--- config.mk ---
export PLATFORM = asap7
export DESIGN_NAME = frame_port_arbiter_flat
export DESIGN_NICKNAME = d
export VERILOG_FILES = /design/src/rtl/frame_port_arbiter_if.sv /design/src/rtl/frame_port_arbiter.sv /design/src/flat_wrapper.sv
export SDC_FILE = /design/constraint.sdc
export NUM_CORES = 1
export LEC_CHECK = 0
export ABC_AREA = 1
export BUFFER_PORTS_ARGS = -buffer_cell BUFx4_ASAP7_75t_R
export CAP_MARGIN = 20
export CORE_MARGIN = 1.5
export CORE_UTILIZATION = 61
export CORNER = TC
export DETAILED_ROUTE_END_ITERATION = 16
export PLACE_DENSITY = 0.89
export RECOVER_POWER = 100
export SLEW_MARGIN = 10
export SYNTH_ARGS = -nofsm -noshare
export SYNTH_HDL_FRONTEND = slang
export SYNTH_SLANG_ARGS = --single-unit
--- constraint.sdc ---
# times in ps, capacitances in fF
create_clock -name clk -period 870 [get_ports clk]
set_clock_uncertainty 20 [all_clocks]
set_input_delay 174 -clock clk [delete_from_list [all_inputs] [get_ports clk]]
set_output_delay 174 -clock clk [all_outputs]
set_load 10 [all_outputs]
--- src/rtl/frame_port_arbiter_if.sv ---
// Bundle of requester handshakes and BRAM port signals shared by the frame buffer arbiter.
// The slave modport is the arbiter side; master is the requester/BRAM side.
interface frame_port_arbiter_if #(
    parameter int unsigned ADDR_W = 19
) ();
    logic              ld_req;
    logic [7:0]        ld_wdata;
    logic              ld_gnt;
    logic              vga_req;
    logic [15:0]       vga_h;
    logic [15:0]       vga_w;
    logic              vga_gnt;
    logic              vga_rvalid;
    logic              sob_req;
    logic              sob_we;
    logic [15:0]       sob_h;
    logic [15:0]       sob_w;
    logic [7:0]        sob_wdata;
    logic              sob_gnt;
    logic              sob_rvalid;
    logic [7:0]        rdata;
    logic [ADDR_W-1:0] bram_addr;
    logic              bram_we;
    logic [7:0]        bram_wdata;
    logic [7:0]        bram_rdata;
    logic              all_loaded;
    logic              oob_err;

    modport slave (
        input  ld_req, ld_wdata, vga_req, vga_h, vga_w, sob_req, sob_we, sob_h, sob_w,
               sob_wdata, bram_rdata,
        output ld_gnt, vga_gnt, vga_rvalid, sob_gnt, sob_rvalid, rdata, bram_addr, bram_we,
               bram_wdata, all_loaded, oob_err
    );

    modport master (
        output ld_req, ld_wdata, vga_req, vga_h, vga_w, sob_req, sob_we, sob_h, sob_w,
               sob_wdata, bram_rdata,
        input  ld_gnt, vga_gnt, vga_rvalid, sob_gnt, sob_rvalid, rdata, bram_addr, bram_we,
               bram_wdata, all_loaded, oob_err
    );
endinterface

--- src/rtl/frame_port_arbiter.sv ---
// Single-port frame buffer arbiter: VGA > loader > Sobel (Sobel promoted when starved),
// linear address generation, load-complete tracking and a tagged read return path.
module frame_port_arbiter #(
    parameter int unsigned IMG_WIDTH  = 640,
    parameter int unsigned IMG_HEIGHT = 480,
    parameter int unsigned ADDR_W     = 19,
    parameter int unsigned RD_LAT     = 1,
    parameter int unsigned STARVE_MAX = 8
) (
    input logic                 clk,
    input logic                 reset,
    frame_port_arbiter_if.slave bus
);
    localparam int unsigned NPIX = IMG_WIDTH * IMG_HEIGHT;
    localparam int unsigned SW   = $clog2(STARVE_MAX + 1);
    localparam int unsigned TD   = RD_LAT + 1;

    typedef enum logic [1:0] {GntNone, GntVga, GntLd, GntSob} gnt_e;

    function automatic logic [ADDR_W-1:0] lin_addr(input logic [15:0] h, input logic [15:0] w);
        return ADDR_W'(32'(h) * IMG_WIDTH + 32'(w));
    endfunction

    function automatic logic coord_oob(input logic [15:0] h, input logic [15:0] w);
        return (32'(h) >= IMG_HEIGHT) || (32'(w) >= IMG_WIDTH);
    endfunction

    gnt_e              sel;
    logic              sob_elig, ld_elig, vga_oob, sob_oob;
    logic              rd_issue, rd_sob, rd_oob;
    logic [ADDR_W-1:0] ld_addr_q, ld_addr_d, bram_addr_q, bram_addr_d;
    logic              bram_we_q, bram_we_d;
    logic [7:0]        bram_wdata_q, bram_wdata_d;
    logic              all_loaded_q, all_loaded_d, oob_q, oob_d;
    logic [SW-1:0]     starve_q, starve_d;
    logic [TD-1:0]     tag_vld_q, tag_sob_q, tag_oob_q;

    always_comb begin
        sob_elig = all_loaded_q && bus.sob_req;
        ld_elig  = !all_loaded_q && bus.ld_req;
        vga_oob  = coord_oob(bus.vga_h, bus.vga_w);
        sob_oob  = coord_oob(bus.sob_h, bus.sob_w);
        sel      = GntNone;
        if (reset) begin
            sel = GntNone;
        end else if (bus.vga_req) begin
            sel = GntVga;
        end else if (sob_elig && starve_q == SW'(STARVE_MAX)) begin
            sel = GntSob;
        end else if (ld_elig) begin
            sel = GntLd;
        end else if (sob_elig) begin
            sel = GntSob;
        end
    end

    always_comb begin
        ld_addr_d    = ld_addr_q;
        all_loaded_d = all_loaded_q;
        oob_d        = oob_q;
        bram_addr_d  = bram_addr_q;
        bram_we_d    = 1'b0;
        bram_wdata_d = bram_wdata_q;
        rd_issue     = 1'b0;
        rd_sob       = 1'b0;
        rd_oob       = 1'b0;
        unique case (sel)
            GntVga: begin
                bram_addr_d = lin_addr(bus.vga_h, bus.vga_w);
                rd_issue    = 1'b1;
                rd_oob      = vga_oob;
                oob_d       = oob_q | vga_oob;
            end
            GntLd: begin
                bram_addr_d  = ld_addr_q;
                bram_we_d    = 1'b1;
                bram_wdata_d = bus.ld_wdata;
                ld_addr_d    = ld_addr_q + ADDR_W'(1);
                if (ld_addr_q == ADDR_W'(NPIX - 1)) all_loaded_d = 1'b1;
            end
            GntSob: begin
                bram_addr_d = lin_addr(bus.sob_h, bus.sob_w);
                oob_d       = oob_q | sob_oob;
                if (bus.sob_we) begin
                    // Out-of-range writes are granted but never reach the array.
                    bram_we_d    = !sob_oob;
                    bram_wdata_d = bus.sob_wdata;
                end else begin
                    rd_issue = 1'b1;
                    rd_sob   = 1'b1;
                    rd_oob   = sob_oob;
                end
            end
            default: ;
        endcase

        starve_d = starve_q;
        if (!all_loaded_q || !bus.sob_req || sel == GntSob) begin
            starve_d = '0;
        end else if (starve_q != SW'(STARVE_MAX)) begin
            starve_d = starve_q + SW'(1);
        end
    end

    always_ff @(posedge clk or posedge reset) begin
        if (reset) begin
            ld_addr_q    <= '0;
            bram_addr_q  <= '0;
            bram_we_q    <= 1'b0;
            bram_wdata_q <= '0;
            all_loaded_q <= 1'b0;
            oob_q        <= 1'b0;
            starve_q     <= '0;
            tag_vld_q    <= '0;
            tag_sob_q    <= '0;
            tag_oob_q    <= '0;
        end else begin
            ld_addr_q    <= ld_addr_d;
            bram_addr_q  <= bram_addr_d;
            bram_we_q    <= bram_we_d;
            bram_wdata_q <= bram_wdata_d;
            all_loaded_q <= all_loaded_d;
            oob_q        <= oob_d;
            starve_q     <= starve_d;
            // Tag enters stage 0 with the registered address; the last stage lines up with rdata.
            tag_vld_q    <= (tag_vld_q << 1) | TD'(rd_issue);
            tag_sob_q    <= (tag_sob_q << 1) | TD'(rd_sob);
            tag_oob_q    <= (tag_oob_q << 1) | TD'(rd_oob);
        end
    end

    assign bus.vga_gnt    = (sel == GntVga);
    assign bus.ld_gnt     = (sel == GntLd);
    assign bus.sob_gnt    = (sel == GntSob);
    assign bus.vga_rvalid = tag_vld_q[TD-1] && !tag_sob_q[TD-1];
    assign bus.sob_rvalid = tag_vld_q[TD-1] && tag_sob_q[TD-1];
    assign bus.rdata      = (tag_vld_q[TD-1] && !tag_oob_q[TD-1]) ? bus.bram_rdata : 8'h00;
    assign bus.bram_addr  = bram_addr_q;
    assign bus.bram_we    = bram_we_q;
    assign bus.bram_wdata = bram_wdata_q;
    assign bus.all_loaded = all_loaded_q;
    assign bus.oob_err    = oob_q;
endmodule

--- src/flat_wrapper.sv ---
// flat-port wrapper written by rule: the top's interface ports become plain ports
module frame_port_arbiter_flat 
#(
    parameter int unsigned IMG_WIDTH  = 640,
    parameter int unsigned IMG_HEIGHT = 480,
    parameter int unsigned ADDR_W     = 19,
    parameter int unsigned RD_LAT     = 1,
    parameter int unsigned STARVE_MAX = 8
)
  (clk, reset, bus_ld_req, bus_ld_wdata, bus_vga_req, bus_vga_h, bus_vga_w, bus_sob_req, bus_sob_we, bus_sob_h, bus_sob_w, bus_sob_wdata, bus_bram_rdata, bus_ld_gnt, bus_vga_gnt, bus_vga_rvalid, bus_sob_gnt, bus_sob_rvalid, bus_rdata, bus_bram_addr, bus_bram_we, bus_bram_wdata, bus_all_loaded, bus_oob_err);
  frame_port_arbiter_if #(.ADDR_W(ADDR_W)) bus_i ();
  input logic clk;
  input logic reset;
  input wire logic [$bits(bus_i.ld_req)-1:0] bus_ld_req;
  input wire logic [$bits(bus_i.ld_wdata)-1:0] bus_ld_wdata;
  input wire logic [$bits(bus_i.vga_req)-1:0] bus_vga_req;
  input wire logic [$bits(bus_i.vga_h)-1:0] bus_vga_h;
  input wire logic [$bits(bus_i.vga_w)-1:0] bus_vga_w;
  input wire logic [$bits(bus_i.sob_req)-1:0] bus_sob_req;
  input wire logic [$bits(bus_i.sob_we)-1:0] bus_sob_we;
  input wire logic [$bits(bus_i.sob_h)-1:0] bus_sob_h;
  input wire logic [$bits(bus_i.sob_w)-1:0] bus_sob_w;
  input wire logic [$bits(bus_i.sob_wdata)-1:0] bus_sob_wdata;
  input wire logic [$bits(bus_i.bram_rdata)-1:0] bus_bram_rdata;
  output wire logic [$bits(bus_i.ld_gnt)-1:0] bus_ld_gnt;
  output wire logic [$bits(bus_i.vga_gnt)-1:0] bus_vga_gnt;
  output wire logic [$bits(bus_i.vga_rvalid)-1:0] bus_vga_rvalid;
  output wire logic [$bits(bus_i.sob_gnt)-1:0] bus_sob_gnt;
  output wire logic [$bits(bus_i.sob_rvalid)-1:0] bus_sob_rvalid;
  output wire logic [$bits(bus_i.rdata)-1:0] bus_rdata;
  output wire logic [$bits(bus_i.bram_addr)-1:0] bus_bram_addr;
  output wire logic [$bits(bus_i.bram_we)-1:0] bus_bram_we;
  output wire logic [$bits(bus_i.bram_wdata)-1:0] bus_bram_wdata;
  output wire logic [$bits(bus_i.all_loaded)-1:0] bus_all_loaded;
  output wire logic [$bits(bus_i.oob_err)-1:0] bus_oob_err;
  assign bus_i.ld_req = bus_ld_req;
  assign bus_i.ld_wdata = bus_ld_wdata;
  assign bus_i.vga_req = bus_vga_req;
  assign bus_i.vga_h = bus_vga_h;
  assign bus_i.vga_w = bus_vga_w;
  assign bus_i.sob_req = bus_sob_req;
  assign bus_i.sob_we = bus_sob_we;
  assign bus_i.sob_h = bus_sob_h;
  assign bus_i.sob_w = bus_sob_w;
  assign bus_i.sob_wdata = bus_sob_wdata;
  assign bus_i.bram_rdata = bus_bram_rdata;
  assign bus_ld_gnt = bus_i.ld_gnt;
  assign bus_vga_gnt = bus_i.vga_gnt;
  assign bus_vga_rvalid = bus_i.vga_rvalid;
  assign bus_sob_gnt = bus_i.sob_gnt;
  assign bus_sob_rvalid = bus_i.sob_rvalid;
  assign bus_rdata = bus_i.rdata;
  assign bus_bram_addr = bus_i.bram_addr;
  assign bus_bram_we = bus_i.bram_we;
  assign bus_bram_wdata = bus_i.bram_wdata;
  assign bus_all_loaded = bus_i.all_loaded;
  assign bus_oob_err = bus_i.oob_err;
  frame_port_arbiter #(.IMG_WIDTH(IMG_WIDTH), .IMG_HEIGHT(IMG_HEIGHT), .ADDR_W(ADDR_W), .RD_LAT(RD_LAT), .STARVE_MAX(STARVE_MAX)) u_core (.clk(clk), .reset(reset), .bus(bus_i));
endmodule
==> results.sh, run 1 <==
export IMPL_outcome="completed"
export IMPL_drtIter0Drc=129
export IMPL_gr_usage_all_layers_pct=10.5
export IMPL_io_pins=137
export IMPL_finalCriticalPeriod_ps=615
export IMPL_rr_endpoint="u_core.ld_addr_q[16]$_DFFE_PP0P_"
export IMPL_area_delta_synth_final_pct=21.7
export IMPL_min_period_over_period_pct=70.6
export IMPL_cts_setup_buffers=0
export IMPL_post_route_drc_count=0
export IMPL_crit_buf_inv=4
export IMPL_worst_pin_slew_ps=247
export IMPL_crit_path_end="bus_sob_gnt"
export IMPL_synth_area_leader_cell="DFFASRHQNx1"
export IMPL_die_area_um2=209
export IMPL_fp_dieH_um=14.5
export IMPL_grt_max_degree=58
export IMPL_crit_type="input port to primary output"
export IMPL_critPathCaptureType="primary output"
export IMPL_power_density_nw_per_um2=3250
export IMPL_grt_pass1_wl_um=2940
export IMPL_ys_top_cells_by_area="DFFASRHQNx1, XOR2x2, INVx1, AND2x2, AOI21x1"
export IMPL_wl_m3_um=950
export IMPL_crit_cells=5
export IMPL_avgViaCountPerCell=6.66
export IMPL_overflow=0
export IMPL_initial_core_util_pct=61.8
export IMPL_ant_nets=0
export IMPL_grt_setup_unrepaired="no"
export IMPL_slew_viol_final=0
export IMPL_num_nets_final=962
export IMPL_crit_path_start_kind="input port"
export IMPL_wl_m4_um=163
export IMPL_combPwrFrac_pct=59.4
export IMPL_cts_repair_resized=0
export IMPL_setup_viol=0
export IMPL_internal_power_w=0.000174
export IMPL_r2r_start="u_core.ld_addr_q[0]$_DFFE_PP0P_"
export IMPL_yosysUniqueCellTypes=42
export IMPL_routabilityCongestion=0.561
export IMPL_cpMostUsedCell="BUFx2"
export IMPL_p_seq_share_pct=27.4
export IMPL_cts_root_buf="BUFx4"
export IMPL_cts_tree="built"
export IMPL_fp_coreArea_um2=130
export IMPL_htree_levels=2
export IMPL_fmax_mhz=1630
export IMPL_path_cells="BUFx4 > INVx1 > BUFx2 > AND3x1 > BUFx2"
export IMPL_yosysSeqAreaShare_pct=26.0
export IMPL_crit_start="reset"
export IMPL_drive_above_1_share_pct=35.5
export IMPL_cts_max_path_buffers=2
export IMPL_fin_util_pct=75.2
export IMPL_synthFlopType="DFFASRHQNx1"
export IMPL_yosysWarnings=1
export IMPL_synth_cells=670
export IMPL_io_buffers=136
export IMPL_ys_ff_latch=55
export IMPL_vdd_drop_max_mv=1.29
export IMPL_die_w_um=14.5
export IMPL_swShare_pct=45.3
export IMPL_clkTransAtPathRegs_ps=28
export IMPL_avgRoutedWirePerCell_um=1.90
export IMPL_crit_path_max_incr_delay_ps=113
export IMPL_worst_ep_required_time_ps=676
export IMPL_postCtsHoldBufs=0
export IMPL_critPathSlowestCell="BUFx2"
export IMPL_clkSinkCount=55
export IMPL_p_clk_share_pct=13.2
export IMPL_m2Wirelength_um=598
export IMPL_cts_buffers=5
export IMPL_vias=6270
export IMPL_crit_family="buffers and inverters"
export IMPL_cp_data_arrival_time_ps=421
export IMPL_yosysTopAreaCellShare_pct=26.0
export IMPL_tns_ps=0
export IMPL_hp_class="flip-flop to flip-flop"
export IMPL_finalNonFillerCells=941
export IMPL_yosys_cell_count_top_type="INVx1"
export IMPL_dp_cells=933
export IMPL_wirelength_um=1790
export IMPL_clk_latency_ps=59
export IMPL_switchingPower_w=0.000144
export IMPL_grt_pass1_vias=6136
export IMPL_dpl_hpwl_um=1540
export IMPL_p_leak_nw=70.9
export IMPL_max_slew_margin_pct=22.8
export IMPL_antenna_cells_inserted=0
export IMPL_cap_viol_max_count=0
export IMPL_avgSynthCellArea_um2=0.120
export IMPL_rows=42
export IMPL_syn_area_um2=80.2
export IMPL_ff2ff_setup_slack_ps=451
export IMPL_fillers=695
export IMPL_synth_common_cells="INVx1, DFFASRHQNx1, AND2x2"
export IMPL_reg2reg_depth=10
export IMPL_path_max_fanout=57
export IMPL_async_reset_ff_share_pct=100
export IMPL_hold_violations=0
export IMPL_dr_pass1_iters=4
cells in the final DEF (no fill, tap or decap), drive strengths merged, types with 12 or more instances in the layout:
master,instances
BUF,147
NOR2,48
AND2,53
NAND3,16
TIEHI,55
DFFASRHQN,55
XOR2,46
NAND2,51
AO21,38
FA,12
OAI21,31
OR3,12
AOI21,39
INV,139
OA21,24
AND3,32
cell type report:
| class | instances | area, µm² | share of cell area [%] |
|---|---|---|---|
| Timing Repair Buffer | 139 | 12.9 | 13.2 |
| Tie cell | 55 | 2.41 | 2.46 |
| Tap cell | 84 | 2.45 | 2.51 |
| Clock buffer | 8 | 0.933 | 0.956 |
| Sequential cell | 55 | 20.8 | 21.4 |
| Multi-Input combinational cell | 461 | 51.9 | 53.2 |
| Inverter | 139 | 6.23 | 6.38 |
worst min path at each step:
stage                                              from                       endpoint  cells past startpoint
after floorplan           u_core.tag_oob_q[0]$_DFF_PP0_  u_core.tag_oob_q[1]$_DFF_PP0_                      1
after global placement    u_core.tag_sob_q[0]$_DFF_PP0_  u_core.tag_sob_q[1]$_DFF_PP0_                      1
after detailed placement  u_core.tag_vld_q[0]$_DFF_PP0_  u_core.tag_vld_q[1]$_DFF_PP0_                      1
after CTS                 u_core.tag_vld_q[0]$_DFF_PP0_  u_core.tag_vld_q[1]$_DFF_PP0_                      1
after global routing      u_core.tag_sob_q[0]$_DFF_PP0_  u_core.tag_sob_q[1]$_DFF_PP0_                      1
final                     u_core.tag_sob_q[0]$_DFF_PP0_  u_core.tag_sob_q[1]$_DFF_PP0_                      1
metrics by stage:
stage,worst slack [ps],total power (W),hold WS (ps),area (µm²)
after floorplan,186,0.000242,26.6,82.6
after global placement,222,0.000280,26.9,98.1
after detailed placement,208,0.000284,27.5,98.1
after CTS,278,0.000324,26.4,99.0
after global routing,237,0.000329,26.8,97.6
final,255,0.000318,26.0,97.6
power groups by stage:
stage          registers, W  logic [W]  clock network (W)
2_1_floorplan     0.0000877   0.000154                  0
3_3_place_gp      0.0000886   0.000192                  0
3_5_place_dp      0.0000891   0.000195                  0
4_1_cts           0.0000871   0.000195          0.0000419
5_1_grt           0.0000876   0.000197          0.0000440
6_report          0.0000872   0.000189          0.0000418
kinds of logic (layout without fill, tap and decap cells):
group                    Yosys count  after routing  synth area share (%)
AO/OA/AOI/OAI                    169            169                  23.7
XOR/XNOR                          55             55                  11.0
adder cells (fa/ha/maj)           15             15                  3.54
buffers and inverters            153            286                  9.14
flip-flops                        55             55                  26.0
other                              1             55                0.0545
AND/OR/NAND/NOR                  222            222                  26.5
sequential cells by signal, indices dropped and copies added, names as in the netlist:
register               cells
u_core.bus.all_loaded      1
u_core.bus.bram_addr      19
u_core.bus.bram_wdata      8
u_core.bus.bram_we         1
u_core.bus.oob_err         1
u_core.ld_addr_q          19
u_core.tag_oob_q           2
u_core.tag_sob_q           2
u_core.tag_vld_q           2
routing by layer:
| metal | part of all wire (%) | GRT usage (%) | vias to the layer above |
|---|---|---|---|
| M6 | 0 | 0 | 0 |
| M5 | 4.3 | 2.98 | 0 |
| M1 | - | - | 2450 |
| M3 | 53 | 23.7 | 421 |
| M7 | 0 | 0 | - |
| M2 | 33 | 22.2 | 3319 |
| M4 | 9.1 | 1.73 | 80 |
worst register-to-register path, delay by kind of cell, from the launching register on:
family / cells / stage delay [ps]
XOR/XNOR: 1 / 33
flip-flops: 1 / 69
AND/OR/NAND/NOR: 9 / 282
Power figures use the tool's default switching activity.
==> run 2, diff against run 1 <==
ABC_AREA = 0   (was 1)
CORE_UTILIZATION = 51   (was 61)
PLACE_DENSITY = 0.8   (was 0.89)
clock period = 529 ps   (was 870 ps; I/O delays follow)
==> results.sh, run 2 <==
export IMPL_outcome="completed"
export IMPL_r2r_start="u_core.bus.all_loaded$_DFFE_PP0P_"
export IMPL_grt_max_degree=31
export IMPL_overflow=0
export IMPL_final_cell_mix="BUFx4, INVx1, BUFx2, DFFASRHQNx1, TIEHIx1"
export IMPL_avgSynthCellArea_um2=0.132
export IMPL_cts_max_path_buffers=2
export IMPL_path_max_fanout=3
export IMPL_ant_nets=0
export IMPL_rr_endpoint="u_core.ld_addr_q[15]$_DFFE_PP0P_"
export IMPL_dr_pass1_iters=4
export IMPL_io_buffers=136
export IMPL_fp_coreArea_um2=144
export IMPL_async_reset_ff_share_pct=100
export IMPL_dpl_hpwl_um=1470
export IMPL_synthFlopType="DFFASRHQNx1"
export IMPL_initial_core_util_pct=52.4
export IMPL_routabilityCongestion=0.591
export IMPL_power_density_nw_per_um2=5320
export IMPL_synth_area_leader_cell="DFFASRHQNx1"
export IMPL_syn_area_um2=75.2
export IMPL_die_area_um2=229
export IMPL_fp_dieH_um=15.1
export IMPL_fin_ws_ps=19.8
export IMPL_place_ws_ps=-44.7
export IMPL_post_route_drc_count=0
export IMPL_io_pins=137
export IMPL_fin_util_pct=66.0
export IMPL_cts_buffers=5
export IMPL_whs_ps=24.1
export IMPL_num_nets_final=888
export IMPL_final_area_um2=94.9
export IMPL_yosys_cell_count_top_type="INVx1"
export IMPL_critPathCaptureType="flip-flop"
export IMPL_die_w_um=15.1
export IMPL_grt_busiest_layer="M2"
export IMPL_drive_above_1_share_pct=49.5
export IMPL_worst_pin_slew_ps=130
export IMPL_grt_pass1_vias=5561
export IMPL_min_delay_start="u_core.tag_sob_q[0]$_DFF_PP0_"
export IMPL_worst_ep_required_time_ps=552
export IMPL_synth_cells=572
export IMPL_yosysSeqAreaShare_pct=27.7
export IMPL_power_w=0.000505
export IMPL_clk_latency_ps=60
export IMPL_cts_repair_resized=0
export IMPL_clkSinkCount=55
export IMPL_yosysTopAreaCellShare_pct=27.7
export IMPL_reg2reg_depth=8
export IMPL_cap_viol_max_count=0
export IMPL_grt_pass1_wl_um=2690
export IMPL_max_slew_margin_pct=59.3
export IMPL_min_path_cells=1
export IMPL_drtIter0Drc=129
export IMPL_combPwrFrac_pct=61.9
export IMPL_grt_setup_unrepaired="no"
export IMPL_postCtsHoldBufs=0
export IMPL_finalCriticalPeriod_ps=509
export IMPL_layout_commonest_cell="BUFx4"
export IMPL_htree_levels=2
export IMPL_p_clk_share_pct=11.3
export IMPL_wl_m4_um=179
export IMPL_placed_area_um2=95.7
export IMPL_clkTransAtPathRegs_ps=27
export IMPL_switchingPower_w=0.000212
export IMPL_ys_ff_latch=55
export IMPL_fillers=778
export IMPL_slew_viol_final=0
export IMPL_yosysUniqueCellTypes=41
export IMPL_internal_power_w=0.000293
export IMPL_setup_viol=0
export IMPL_crit_type="input port to flip-flop"
export IMPL_wl_m3_um=846
export IMPL_ff2ff_setup_slack_ps=96
export IMPL_p_seq_share_pct=26.8
export IMPL_ys_top_cells_by_area="DFFASRHQNx1, XNOR2x2, AND2x2, XOR2x2, OA21x2"
export IMPL_wirelength_um=1700
export IMPL_fmax_mhz=1960
export IMPL_cts_root_buf="BUFx4"
export IMPL_cts_tree="built"
export IMPL_avgViaCountPerCell=6.90
export IMPL_gr_usage_all_layers_pct=8.72
export IMPL_hold_violations=0
export IMPL_min_period_over_period_pct=96.3
export IMPL_crit_path_start_kind="input port"
export IMPL_cts_setup_buffers=0
export IMPL_gr_usage_m4_pct=2.10
export IMPL_m2Wirelength_um=608
export IMPL_min_to="u_core.tag_sob_q[1]$_DFF_PP0_"
export IMPL_avgRoutedWirePerCell_um=1.96
export IMPL_yosysWarnings=1
export IMPL_vdd_drop_max_mv=1.85
export IMPL_swShare_pct=41.9
export IMPL_area_delta_synth_final_pct=26.1
export IMPL_p_leak_nw=71.6
export IMPL_cp_data_arrival_time_ps=532
export IMPL_vias=6001
export IMPL_antenna_cells_inserted=0
export IMPL_rows=44
export IMPL_grtUsagem3_pct=18.0
export IMPL_synth_common_cells="INVx1, DFFASRHQNx1, XNOR2x2"
export IMPL_hp_class="flip-flop to flip-flop"
export IMPL_gr_usage_m2_pct=19.9
==> run 2: metal layers <==
layer	vias to the layer above	share of wire [%]
M1	2304	-
M6	0	0
M3	400	50
M5	0	3.9
M2	3232	36
M4	65	11
M7	-	0
==> run 2: logic make-up after synthesis <==
group,share of synthesized area (%)
other,0.0581
flip-flops,27.7
AO/OA/AOI/OAI,22.2
adder cells (fa/ha/maj),5.17
buffers and inverters,7.48
AND/OR/NAND/NOR,21.6
XOR/XNOR,15.8
==> run 2: worst max-delay path by stage <==
stage / startpoint / to / slack [ps] / depth (start not counted)
floorplan: bus_vga_h[0] / u_core.bus.bram_addr[18]$_DFFE_PP0P_ / -26 / 16
global placement: bus_vga_h[0] / u_core.bus.bram_addr[17]$_DFFE_PP0P_ / -35 / 16
detailed placement: bus_vga_h[0] / u_core.bus.bram_addr[17]$_DFFE_PP0P_ / -45 / 16
CTS: bus_vga_h[0] / u_core.bus.bram_addr[17]$_DFFE_PP0P_ / 18 / 16
global route: bus_vga_h[0] / u_core.bus.bram_addr[17]$_DFFE_PP0P_ / 5 / 16
finish: bus_vga_h[0] / u_core.bus.bram_addr[17]$_DFFE_PP0P_ / 20 / 16
==> run 2: power by group through the flow <==
stage | combinational (W) | clock (W) | sequential [W]
3_5_place_dp | 0.000323 | 0 | 0.000139
4_1_cts | 0.000324 | 0.0000568 | 0.000135
6_report | 0.000313 | 0.0000569 | 0.000136
2_1_floorplan | 0.000245 | 0 | 0.000138
5_1_grt | 0.000323 | 0.0000605 | 0.000136
3_3_place_gp | 0.000319 | 0 | 0.000139
==> run 2: worst max-delay path: stages <==
cell and delay (ps):
BUFx4 23, AND2x4 20, FAx1 23, NOR2x1 22, FAx1 24, INVx1 19, FAx1 64, INVx1 24
AND2x2 24, MAJx2 23, AO31x2 24, AOI211x1 15, OR3x1 36, XOR2x2 34, AO221x1 25, OA22x2 22
==> run 2: per-stage QoR <==
step | TNS (ps) | instances
floorplan | -71.5 | 626
global placement | -95.8 | 863
detailed placement | -123 | 863
CTS | 0 | 870
global route | 0 | 870
finish | 0 | 870
==> run 2: layout make-up <==
type / instances / area, µm² / share of cell area, %
clock inverters: 2 / 0.160 / 0.169
flip-flops and latches: 55 / 20.8 / 22.0
tie cells: 55 / 2.41 / 2.54
well taps: 88 / 2.57 / 2.70
repair buffers: 179 / 16.3 / 17.2
clock buffers: 5 / 0.510 / 0.538
inverters: 74 / 3.24 / 3.41
multi-input cells: 412 / 48.8 / 51.5
==> run 3, diff against run 2 <==
CORE_UTILIZATION = 35   (was 51)
PLACE_DENSITY = default   (was 0.8)
==> results.sh, run 3 (synthesis gave the netlist of run 2 again) <==
export IMPL_outcome="completed"
export IMPL_tns_ps=0
export IMPL_switchingPower_w=0.000212
export IMPL_setup_viol=0
export IMPL_path_max_fanout=3
export IMPL_post_route_drc_count=0
export IMPL_power_w=0.000519
export IMPL_fp_coreArea_um2=209
export IMPL_hp_class="flip-flop to flip-flop"
export IMPL_drive_above_1_share_pct=49.7
export IMPL_wl_m4_um=140
export IMPL_initial_core_util_pct=35.9
export IMPL_max_slew_margin_pct=60.0
export IMPL_crit_path_max_incr_delay_ps=65
export IMPL_p_seq_share_pct=26.1
export IMPL_io_pins=137
export IMPL_grt_pass1_vias=5673
export IMPL_die_area_um2=312
export IMPL_fillers=1131
export IMPL_avgViaCountPerCell=6.68
export IMPL_cts_setup_buffers=0
export IMPL_htree_levels=2
export IMPL_grt_max_degree=31
export IMPL_crit_path_start_kind="input port"
export IMPL_dr_pass1_iters=3
export IMPL_min_period_over_period_pct=96.0
export IMPL_ant_nets=0
export IMPL_clkSinkCount=55
export IMPL_clkTransAtPathRegs_ps=27
export IMPL_p_leak_nw=72.1
export IMPL_m2Wirelength_um=716
export IMPL_critPathSlowestCell="FAx1"
export IMPL_p_clk_share_pct=13.5
export IMPL_worst_ep_required_time_ps=552
export IMPL_layout_commonest_cell="BUFx4"
export IMPL_worst_pin_slew_ps=128
export IMPL_cts_root_buf="BUFx4"
export IMPL_finalCriticalPeriod_ps=508
export IMPL_fp_dieH_um=17.7
export IMPL_whs_ps=25.7
export IMPL_num_nets_final=890
export IMPL_internal_power_w=0.000307
export IMPL_grt_setup_unrepaired="no"
export IMPL_grt_pass1_wl_um=2760
export IMPL_cap_viol_max_count=0
export IMPL_ff2ff_setup_slack_ps=95
export IMPL_area_delta_synth_final_pct=27.3
export IMPL_path_cells="BUFx4 > AND2x4 > FAx1 > NOR2x1 > FAx1 > INVx1 > FAx1 > INVx1 > AND2x2 > MAJx2 > AO31x2 > AOI211x1 > OR3x1 > XOR2x2 > AO221x1 > OA22x2"
export IMPL_postCtsHoldBufs=0
export IMPL_antenna_cells_inserted=0
export IMPL_dpl_hpwl_um=1530
export IMPL_critPathCaptureType="flip-flop"
export IMPL_vias=5951
export IMPL_final_cell_mix="BUFx4, INVx1, DFFASRHQNx1, TIEHIx1, BUFx2"
export IMPL_crit_type="input port to flip-flop"
export IMPL_swShare_pct=40.8
export IMPL_slew_viol_final=0
export IMPL_cpMostUsedCell="FAx1"
export IMPL_wl_m3_um=834
export IMPL_clk_latency_ps=60
export IMPL_avgRoutedWirePerCell_um=1.99
export IMPL_cts_tree="built"
export IMPL_dp_cells=883
export IMPL_cp_data_arrival_time_ps=531
export IMPL_combPwrFrac_pct=60.4
export IMPL_cts_repair_resized=0
export IMPL_overflow=0
export IMPL_routabilityCongestion=0.547
export IMPL_cts_max_path_buffers=2
export IMPL_fmax_mhz=1970
export IMPL_drtIter0Drc=213
export IMPL_rows=53
export IMPL_cts_buffers=5
export IMPL_power_density_nw_per_um2=5420
export IMPL_io_buffers=136
export IMPL_wirelength_um=1770
export IMPL_hold_violations=0
export IMPL_vdd_drop_max_mv=1.80
export IMPL_finalNonFillerCells=891
export IMPL_gr_usage_all_layers_pct=6.75
export IMPL_die_w_um=17.7
## run 3: changes by cell type in the layout (fill, tap and decap cells not counted), sizes merged
cell / before / now
BUF: 184 / 188
INV: 76 / 75
## run 3: path summary, 6_finish.rpt
| check | start | endpoint | cells past startpoint |
|---|---|---|---|
| max | bus_vga_h[0] | u_core.bus.bram_addr[17]$_DFFE_PP0P_ | 16 |
| min | u_core.tag_sob_q[0]$_DFF_PP0_ | u_core.tag_sob_q[1]$_DFF_PP0_ | 1 |
| max reg2reg | u_core.bus.all_loaded$_DFFE_PP0P_ | u_core.ld_addr_q[18]$_DFFE_PP0P_ | 8 |
| min reg2reg | u_core.tag_sob_q[0]$_DFF_PP0_ | u_core.tag_sob_q[1]$_DFF_PP0_ | 1 |
| max in group asynchronous | reset | u_core.bus.bram_wdata[1]$_DFFE_PP0P_ | 3 |
| min in group asynchronous | reset | u_core.bus.bram_addr[6]$_DFFE_PP0P_ | 3 |
## run 3: power groups by stage
stage	combinational [W]	clock (W)	sequential [W]
floorplan	0.000245	0	0.000138
global placement	0.000323	0	0.000139
detailed placement	0.000325	0	0.000139
CTS	0.000326	0.0000710	0.000135
global route	0.000326	0.0000748	0.000136
finish	0.000313	0.0000702	0.000135
## run 3: stage by stage
step           setup slack [ps]  cell area, µm²  utilization (%)
2_1_floorplan             -26.3            78.4                -
3_3_place_gp              -38.3            96.2             46.0
3_5_place_dp              -46.1            96.2             46.0
4_1_cts                    19.2            97.2             46.4
5_1_grt                    4.86            95.8             45.7
6_report                   21.2            95.8             45.7
## run 3: area by class of cell
type	instances	area, µm²	area share [%]
multi-input cells	412	48.8	51.0
inverters	74	3.24	3.38
clock buffers	7	0.889	0.928
flip-flops and latches	55	20.8	21.8
tie cells	55	2.41	2.51
well taps	106	3.09	3.23
clock inverters	1	0.0729	0.0761
repair buffers	181	16.4	17.1
## run 3: routing by layer
metal	GRT usage [%]	part of all wire [%]	vias up
M2	15.8	40	3278
M4	1.43	7.9	63
M5	1.92	4.6	0
M6	0	0	0
M1	-	-	2310
M7	0	0	-
M3	13.6	47	300
## run 3: critical path, delay by kind of cell
kind,cells,cell delay [ps]
xor+xnor,1,33
compound gates,4,85
fa+ha+maj,4,139
buf+inv,3,66
simple gates,4,102
